<file path="config.mk">
export PLATFORM = ihp-sg13g2
export DESIGN_NAME = alu_operand_seq
export DESIGN_NICKNAME = d
export VERILOG_FILES = /design/src/rtl/alu_seq_pkg.sv /design/src/rtl/key_debounce.sv /design/src/rtl/alu_operand_seq.sv
export SDC_FILE = /design/constraint.sdc
export NUM_CORES = 1
export LEC_CHECK = 0
export BUFFER_PORTS_ARGS = -buffer_cell sg13g2_buf_1
export CAP_MARGIN = 5
export CORE_AREA = 18 18 81 84
export DETAILED_ROUTE_END_ITERATION = 8
export DIE_AREA = 0 0 99 102
export PLACE_DENSITY = 0.73
export SLEW_MARGIN = 20
export SYNTH_ARGS = -nofsm -noshare
export SYNTH_HDL_FRONTEND = slang
export SYNTH_HIERARCHICAL = 1
export SYNTH_SLANG_ARGS = --single-unit
</file>
<file path="constraint.sdc">
create_clock -name iCLK -period 1.14 [get_ports iCLK]
set_clock_uncertainty 0.15 [all_clocks]
set_input_delay 0.285 -clock iCLK [delete_from_list [all_inputs] [get_ports iCLK]]
set_output_delay 0.285 -clock iCLK [all_outputs]
set_load 0.01 [all_outputs]
</file>
<file path="src/rtl/alu_seq_pkg.sv">
// Shared types and constants for the ALU operand sequencer.
package alu_seq_pkg;

    localparam int unsigned DATA_W = 4;
    localparam int unsigned SEL_W  = 2;

    typedef enum logic [1:0] {
        WAIT_A = 2'd0,
        WAIT_B = 2'd1,
        EXEC   = 2'd2,
        SHOW   = 2'd3
    } seq_state_e;

    localparam logic [SEL_W-1:0] OP_ADD = 2'b00;
    localparam logic [SEL_W-1:0] OP_SUB = 2'b01;
    localparam logic [SEL_W-1:0] OP_SHR = 2'b10;
    localparam logic [SEL_W-1:0] OP_SHL = 2'b11;

endpackage

</file>
<file path="src/rtl/key_debounce.sv">
// Key synchronizer, optional debounce (ALU_SEQ_DEBOUNCE_EN) and press detector.
// o_press is a one-cycle pulse on the accepted falling edge of the debounced level.
module key_debounce #(
    parameter int unsigned DEB_CYCLES = 500000,
    parameter int unsigned DEB_W      = 19
) (
    input  logic iCLK,
    input  logic iRST,
    input  logic i_key_n,
    output logic o_press
);

    logic sync1;
    logic sync2;
    logic deb_lvl;
    logic deb_d1;

    // Counter must be able to reach DEB_CYCLES-1
    if ((64'd1 << DEB_W) <= 64'(DEB_CYCLES)) begin : g_deb_w_too_small
        $error("key_debounce: DEB_W too small for DEB_CYCLES");
    end

    always_ff @(posedge iCLK) begin
        if (iRST) begin
            sync1 <= 1'b1;
            sync2 <= 1'b1;
        end else begin
            sync1 <= i_key_n;
            sync2 <= sync1;
        end
    end

`ifdef ALU_SEQ_DEBOUNCE_EN
    localparam logic [DEB_W-1:0] CNT_LAST = DEB_W'(DEB_CYCLES - 1);

    logic             deb_q;
    logic [DEB_W-1:0] cnt;

    // Accept a new level only after it has differed for DEB_CYCLES consecutive cycles
    always_ff @(posedge iCLK) begin
        if (iRST) begin
            deb_q <= 1'b1;
            cnt   <= '0;
        end else if (sync2 == deb_q) begin
            cnt <= '0;
        end else if (cnt == CNT_LAST) begin
            deb_q <= sync2;
            cnt   <= '0;
        end else begin
            cnt <= cnt + DEB_W'(1);
        end
    end

    assign deb_lvl = deb_q;
`else
    assign deb_lvl = sync2;
`endif

    always_ff @(posedge iCLK) begin
        if (iRST) begin
            deb_d1  <= 1'b1;
            o_press <= 1'b0;
        end else begin
            deb_d1  <= deb_lvl;
            o_press <= deb_d1 & ~deb_lvl;
        end
    end

endmodule

</file>
<file path="src/rtl/alu_operand_seq.sv">
// Three-step operand loader (A, then B+opcode, then execute) feeding a 4-bit ALU.
// Key debounce is compiled in when ALU_SEQ_DEBOUNCE_EN is defined.
module alu_operand_seq
    import alu_seq_pkg::*;
#(
    parameter int unsigned DEB_CYCLES = 500000,
    parameter int unsigned DEB_W      = 19
) (
    input  logic              iCLK,
    input  logic              iRST,
    input  logic              i_key_n,
    input  logic [DATA_W-1:0] i_data,
    input  logic [SEL_W-1:0]  i_sel,
    input  logic [DATA_W-1:0] i_res,
    input  logic              i_ovf,
    output logic [DATA_W-1:0] o_a,
    output logic [DATA_W-1:0] o_b,
    output logic [SEL_W-1:0]  o_sel,
    output logic [DATA_W-1:0] o_res,
    output logic              o_ovf,
    output logic              o_done,
    output logic [1:0]        o_state
);

    logic press;

    key_debounce #(
        .DEB_CYCLES(DEB_CYCLES),
        .DEB_W     (DEB_W)
    ) u_key (
        .iCLK   (iCLK),
        .iRST   (iRST),
        .i_key_n(i_key_n),
        .o_press(press)
    );

    seq_state_e        state_q;
    seq_state_e        state_d;
    logic [DATA_W-1:0] a_d;
    logic [DATA_W-1:0] b_d;
    logic [SEL_W-1:0]  sel_d;
    logic [DATA_W-1:0] res_d;
    logic              ovf_d;
    logic              done_d;

    always_comb begin
        state_d = state_q;
        a_d     = o_a;
        b_d     = o_b;
        sel_d   = o_sel;
        res_d   = o_res;
        ovf_d   = o_ovf;
        done_d  = o_done;
        case (state_q)
            WAIT_A: begin
                if (press) begin
                    a_d     = i_data;
                    state_d = WAIT_B;
                end
            end
            WAIT_B: begin
                if (press) begin
                    b_d     = i_data;
                    sel_d   = i_sel;
                    state_d = EXEC;
                end
            end
            EXEC: begin
                // Shifts never report overflow, whatever the ALU drives
                res_d   = i_res;
                ovf_d   = ((o_sel == OP_ADD) || (o_sel == OP_SUB)) ? i_ovf : 1'b0;
                done_d  = 1'b1;
                state_d = SHOW;
            end
            SHOW: begin
                if (press) begin
                    done_d  = 1'b0;
                    state_d = WAIT_A;
                end
            end
            default: state_d = WAIT_A;
        endcase
    end

    always_ff @(posedge iCLK) begin
        if (iRST) begin
            state_q <= WAIT_A;
            o_a     <= '0;
            o_b     <= '0;
            o_sel   <= '0;
            o_res   <= '0;
            o_ovf   <= 1'b0;
            o_done  <= 1'b0;
        end else begin
            state_q <= state_d;
            o_a     <= a_d;
            o_b     <= b_d;
            o_sel   <= sel_d;
            o_res   <= res_d;
            o_ovf   <= ovf_d;
            o_done  <= done_d;
        end
    end

    assign o_state = state_q;

endmodule
</file>
Word level (Yosys, flattened, before mapping). Cells that the tools add are included.

Equal/unequal tests: 7. Multiplexer cells: 7. Bitwise gates (word level): 2. Reduce and logical (&&, ||, !) cells: 8.

Operators with widths (number): 2-bit one-hot mux with 4 select lines (1); 2-bit two-way mux (3); 2-bit by 1-bit inequality test with 1-bit output, second input constant (3); 2-bit AND reduction (3); 2-bit by 1-bit equality test with 1-bit output, second input constant (2); 2-bit equality test, second input constant (2); 2-bit logical NOT (2); 3-bit AND reduction (1); 1-bit two-way mux (2); 1-bit one-hot mux with 2 select lines (1); 2-bit nonzero test (1); 1-bit bitwise AND (1); 1-bit logical OR (1); 1-bit NOT (1).

Register bits: 22. Input bits: 14. Output and inout port bits: 18. Logic and storage cells: 35.

Logic depth before layout (Yosys ltp). Gate-level depths: netlist of the first run.

Depth in word-level cells: 3. Depth in mapped cells: 4.

Modules after synthesis. The synthesis of the first run kept the hierarchy.

Modules (own cells, without submodules): alu_operand_seq (instances 1, cells each 74, area an instance 1486.0 um^2, seq. area each 881.8 um^2); key_debounce (instances 1, cells each 10, area an instance 246.8 um^2, seq. area each 196.0 um^2).

Least setup slack after synthesis of the first run. Ideal clock, no wire load.

Kind: reg2reg. From: register state_q[1] (netlist: o_state[1]). To: register o_sel[1]. Arrival: 0.689 ns. Data required time: 0.871 ns. Slack: 0.183 ns. Stages on the path, launching flop included: 5. Period minus slack after synthesis: 0.957 ns. Cells stage by stage: dfrbpq_1 -> nand3b_1 -> buf_4 -> mux2_1 -> nor2b_1.

Cells in the longest elaborated chain, start to end: 2.

RTL lines: start, declared (line alu_operand_seq.sv:37) `seq_state_e state_q;`; start signal, assigned (line alu_operand_seq.sv:95) `state_q <= state_d;`; 2-bit by 1-bit equality test with 1-bit output (line alu_operand_seq.sv:54) `case (state_q)`; 2-bit AND reduction (no source line); end signal, assigned (line alu_operand_seq.sv:98) `o_sel <= sel_d;`; end, declared (line alu_operand_seq.sv:18) `output logic [SEL_W-1:0] o_sel,`.

No other way between the ends. A chain may end at the register's enable or synchronous reset.

Worst setup path in the final report of the first run.
From: register state_q[1] (netlist: o_state[1]). To: output port o_state[1].

RTL lines: end, declared (line alu_operand_seq.sv:22) `output logic [1:0] o_state`.

No word-level cell between the ends.

==> results of run 1 <==
-- logic make-up (layout without fill, tap and decap cells) --
kind of cell	count (synthesis)	count (layout)	synth area share, %
AOI/OAI and AO/OA	7	7	3.665
xor gates and xnor gates	1	1	0.8377
buffers and inverters	6	49	2.827
DFF	22	22	62.20
muxes	10	10	10.89
other	2	22	0.8377
and+or+nand+nor	36	36	18.74
-- stage by stage --
| step | util (%) | hold slack [ps] |
|---|---|---|
| global route | 55.02 | 68.66 |
| detailed placement | 53.53 | 109.5 |
| finish | 55.02 | 98.43 |
| floorplan | - | 99.38 |
| CTS | 54.93 | 86.98 |
| global placement | 53.53 | 105.5 |
-- layer usage --
metal	vias to the layer above	track usage, %	part of all wire (%)
Metal5	-	0	0
Metal1	394	-	-
Metal4	0	0	1.5
Metal3	11	7.544	46
Metal2	276	10.95	52
-- flip-flops by register name, indices dropped and copies added (netlist names) --
| register | cells |
|---|---|
| o_ovf | 1 |
| o_sel | 2 |
| o_b | 4 |
| o_res | 4 |
| o_state | 2 |
| u_key/sync1 | 1 |
| u_key/o_press | 1 |
| u_key/deb_d1 | 1 |
| u_key/deb_lvl | 1 |
| o_a | 4 |
| o_done | 1 |
-- cell usage after synthesis --
master	n	area share (%)
o21ai_1	1	0.52
nor2b_1	15	7.9
xnor2_1	1	0.84
buf_2	2	1.0
nor2_2	1	0.63
dfrbpq_1	22	62
mux2_1	6	6.3
and2_1	1	0.52
mux2_2	4	4.6
nor3_2	1	0.94
or2_1	3	1.6
a21oi_1	6	3.1
nand2b_1	1	0.52
nor2_1	1	0.42
nor3_1	2	1.0
buf_4	1	0.84
nand3b_1	2	1.5
tiehi	2	0.84
inv_1	3	0.94
nand2_1	9	3.8
-- final timing paths --
path | end | slack [ps] | cells past startpoint
max | o_state[1] | 80 | 2
max reg2reg | o_a[3] | 100 | 3
min | u_key/sync1 | 100 | 2
min reg2reg | u_key/o_press | 130 | 2
-- cell type report --
type | instances | area share, %
clock buffer | 5 | 2.056
multi-input combinational | 54 | 26.81
sequential | 22 | 48.93
timing repair buffer | 39 | 13.73
inverter | 3 | 0.7401
tie | 22 | 7.237
clock inverter | 2 | 0.4934
-- worst reg2reg max path: stages, from the launching register on --
cell      delay [ps]
dfrbpq_1         220
buf_1            110
nor3_2           230
mux2_1           230
-- power by group through the flow --
stage	Combinational, mW	Sequential, mW	Clock, mW
2_1_floorplan	0.0279	1.06	0
3_3_place_gp	0.0522	1.06	0
3_5_place_dp	0.0535	1.06	0
4_1_cts	0.0536	1.04	0.267
5_1_grt	0.0615	1.04	0.298
6_report	0.0539	1.04	0.253
-- repair_timing --
item | in CTS | in global routing
endpoints found under the hold margin | 0 | 0
resized for setup | 0 | 2
endpoints found under the setup margin | 0 | 1
setup buffers | 0 | 0
hold buffers | 0 | 0
==> run_results.csv, run 1 <==
group,metric,value,unit
layout,final_cell_mix,"buf_1, tiehi, dfrbpq_1",
setup_path,cp-start-kind,"register",
floorplan,rows,17,
global_route,grt_pass1_wl,4.759,mm
timing,maxSlewViolCount,0,
timing,relSlewSlack,90.19,%
layout,design_area,2206,sq um
synth,ys_ff_latch,22,
setup_path,critPathCaptureType,"output port",
setup_path,worst-path-max-fanout,5,
routing,drt_pass1_iterations,4,
clock_tree,clkLatencyLatePin,190,ps
setup_path,cp-startpoint,"o_state[1]",
synth,synthCells,84,
layout,drive_gt1_share,10.20,%
floorplan,tapCellCount,0,
job,cap_violations,0,
layout,diodes,0,
global_route,grt_max_degree,8,
placement,postPlaceCellArea,2146,sq um
setup_path,worst-path-buf-inv,2,
floorplan,die_area,10100,sq um
power,power_frac_seq,77.2,%
routing,viasPerCell,4.633,
global_route,grt_usage,4.547,%
setup_path,worst-setup-path-type,"register to output port",
floorplan,die_w,99,um
placement,gp_congestion,0.4785,
worst_hold_path,min_path_type,"primary input to register",
synth,seq_area_frac_synth,62.20,%
timing,post-route-min-period,1057,ps
clock_tree,clk_path_buf_depth,2,
routing,metal3_length,1.376,mm
placement,hpwlAfterDp,2.496,mm
routing,metal2Wirelength,1.562,mm
timing,fin_crit_sh,92.71,%
routing,wl,2.984,mm
clock_tree,cts_tree,"done",
layout,final_common_cell,"buf_1",
power,p_leak,118.7,nW
power,p_int,1.155,mW
floorplan,io_pins,32,
floorplan,core,4010,sq um
clock_tree,clk_pin_slew,60,ps
placement,io_buffers,31,
timing,finalSetupTns,0,ps
power,p_clk_share,18.8,%
layout,nFillCells,238,
routing,ant_nets,0,
synth,yosysWarnings,4,
synth,avgSynthCellArea,20.63,sq um
synth,synth_cell_types,20,
setup_path,cp.arrival,620,ps
placement,dp.cells,140,
worst_hold_path,hold_start,"i_key_n",
timing,rsz0062_at_grt,"no",
floorplan,start_util,43.21,%
power,ir_worst_vdd,0.004720,V
clock_tree,root_buffer,"buf_2",
floorplan,die_h,102,um
setup_path,slowest_stage,"dfrbpq_2",
global_route,grt_pass1_vias,760,
timing,hold_viol,0,
clock_tree,h-tree-depth,2,
timing,drv_fanout,0,
layout,final-seq-area,1080,sq um
routing,drtIter0Drc,18,
layout,synthToLayoutAreaGrowth,27.33,%
global_route,grt_overflow_total,0,
clock_tree,cts_made_buffers,5,
timing,setup_viol,0,
timing,timing.fmax,0.9462,GHz
power,power_switching,0.1922,mW
setup_path,worst_ep_required_time,700,ps
routing,drc,0,
synth,synthesis.area,1733,sq um
power,p_per_area,610.4,nW/um^2
routing,wl_metal4,45,um
setup_path,crit_path_max_incr_delay,230,ps
run_status,status,"complete, no violations",
timing,worst_pin_slew,246.1,ps
setup_path,cp_top_family,"flip-flops",
routing,routedWlPerCell,20.30,um
routing,vias,681,
power,total_power,1.347,mW
layout,multiInputGateArea,591.5,sq um
layout,nets,161,
placement,post-place-ws,106.3,ps
clock_tree,clock-sinks,22,
setup_path,rr_startpoint,"o_state[0]",
setup_path,path_cells,"buf_1 > buf_2",
timing,setup_ws,83.10,ps
power,pwr-share-comb,4.0,%
layout,final_cell_count_no_fill,147,
global_route,grt_antenna_before_repair,0,
power,sw_frac_of_total,14.27,%
Power figures use the tool's default switching activity.
==> run 2: changes to the inputs <==
Settings changed: REMOVE_ABC_BUFFERS set to 1.
==> run 2 against run 1 <==
Non-clock buffer count fell by 3. Cell count fell by 2.0%. Cell area fell by 1.6%. Clock power barely moved. Sequential share of layout area rose by 0.69 points. Sequential power barely moved. Worst setup slack improved by 23 ps. Critical endpoint is now o_sel[1]. Largest power group unchanged.
==> run_results.csv, run 2 (synthesized netlist as in run 1, its figures left out) <==
group,metric,value,unit
clock_tree,clock-sinks,22,
routing,drc,0,
power,ir_worst_vdd,0.01045,V
global_route,grt_max_degree,9,
floorplan,die_h,102,um
setup_path,cp.arrival,960,ps
setup_path,worst-path-max-fanout,7,
timing,worst_pin_slew,233.1,ps
layout,multiInputGateArea,595.1,sq um
floorplan,io_pins,32,
floorplan,rows,17,
global_route,grt_antenna_before_repair,0,
floorplan,die_area,10100,sq um
global_route,grt_pass1_wl,4.579,mm
layout,drive_gt1_share,10.42,%
clock_tree,cts_made_buffers,5,
timing,drv_fanout,0,
setup_path,worst_ep_required_time,1060,ps
power,p_leak,119.8,nW
placement,gp_congestion,0.4957,
clock_tree,cts_tree,"done",
floorplan,core,4010,sq um
timing,finalSetupTns,0,ps
placement,dp.cells,137,
timing,post-route-min-period,1034,ps
clock_tree,clk_path_buf_depth,2,
floorplan,tapCellCount,0,
layout,reg_top3,"o_a (4), o_b (4), o_res (4)",
layout,final_common_cell,"buf_1",
routing,drtIter0Drc,76,
timing,setup_viol,0,
job,cap_violations,0,
timing,relSlewSlack,90.70,%
layout,final-seq-area,1078,sq um
routing,wl,2.950,mm
worst_hold_path,min_path_type,"primary input to register",
layout,nFillCells,246,
clock_tree,clk_pin_slew,70,ps
timing,fin_crit_sh,90.71,%
routing,viasPerCell,4.667,
global_route,grt-busiest-layer,"Metal2",
global_route,grtUsagemetal2,11.10,%
placement,hpwlAfterDp,2.394,mm
global_route,grt_pass1_vias,683,
clock_tree,h-tree-depth,2,
layout,final_cell_count_no_fill,144,
setup_path,worst-setup-path-type,"register to register",
timing,maxSlewViolCount,0,
layout,synthToLayoutAreaGrowth,25.34,%
clock_tree,root_buffer,"buf_2",
placement,io_buffers,31,
routing,routedWlPerCell,20.49,um
timing,rsz0062_at_grt,"no",
timing,timing.fmax,0.9671,GHz
routing,drt_pass1_iterations,4,
timing,hold_viol,0,
clock_tree,clkLatencyLatePin,200,ps
setup_path,critPathCaptureType,"register",
layout,nets,158,
global_route,grt_usage,4.297,%
routing,vias,672,
run_status,status,"complete, no violations",
power,p_per_area,619.6,nW/um^2
floorplan,die_w,99,um
setup_path,cp-start-kind,"register",
layout,diodes,0,
global_route,grt_overflow_total,0,
global_route,grtUsagemetal4,0,%
layout,final_cell_mix,"buf_1, dfrbpq_1, tiehi",
global_route,use_metal3,6.540,%
floorplan,start_util,43.21,%
routing,ant_nets,0,
==> run 2: what timing repair did <==
item / in CTS / in global routing
setup buffers: 0 / 0
hold buffers: 0 / 0
gates resized for setup: 0 / 1
endpoints found under the setup margin: 0 / 1
endpoints found under the hold margin: 0 / 0
==> run 2: final cells by class <==
cell class | instances | area share (%)
flip-flops and latches | 22 | 49.62
repair buffers | 36 | 12.28
clock inverters | 2 | 0.5013
inverters | 3 | 0.7519
multi-input cells | 54 | 27.40
tie cells | 22 | 7.352
clock buffers | 5 | 2.089
==> run 2: final timing paths <==
check	end	cells after the start	startpoint	slack (ps)
hold reg to reg	u_key/o_press	2	u_key/deb_d1	120
setup / recovery	o_sel[1]	4	o_state[0]	110
setup reg to reg	o_sel[1]	4	o_state[0]	110
hold / removal	o_res[2]	3	i_res[2]	100
==> run 2: metrics by stage <==
stage	hold WS [ps]	cell area, sq um	power [mW]	setup WS [ps]	utilization (%)
6_report	100.4	2172	1.346	105.9	54.16
5_1_grt	83.23	2172	1.386	27.53	54.16
4_1_cts	95.32	2168	1.352	91.75	54.07
3_5_place_dp	108.5	2112	1.108	117.6	52.67
3_3_place_gp	105.2	2112	1.108	132.8	52.67
2_1_floorplan	99.38	1845	1.082	85.01	-
==> run 2: metal layers <==
layer | part of all wire [%] | wire, um | up-vias
Metal5 | 0 | 0 | -
Metal4 | 0 | 0 | 0
Metal3 | 45 | 1334 | 0
Metal2 | 55 | 1616 | 286
Metal1 | - | - | 386
==> run 2: critical path, stage by stage, from the launching register on <==
cell,delay [ps]
dfrbpq_1,260
nand3b_1,110
buf_2,140
mux2_1,150
nor2b_1,100
==> run 2: where the power goes <==
part,switching (mW),total (mW),internal [mW]
clock,0.163,0.256,0.0930
combinational,0.0276,0.0496,0.0220
sequential,0.00379,1.04,1.04
total,0.194,1.35,1.15
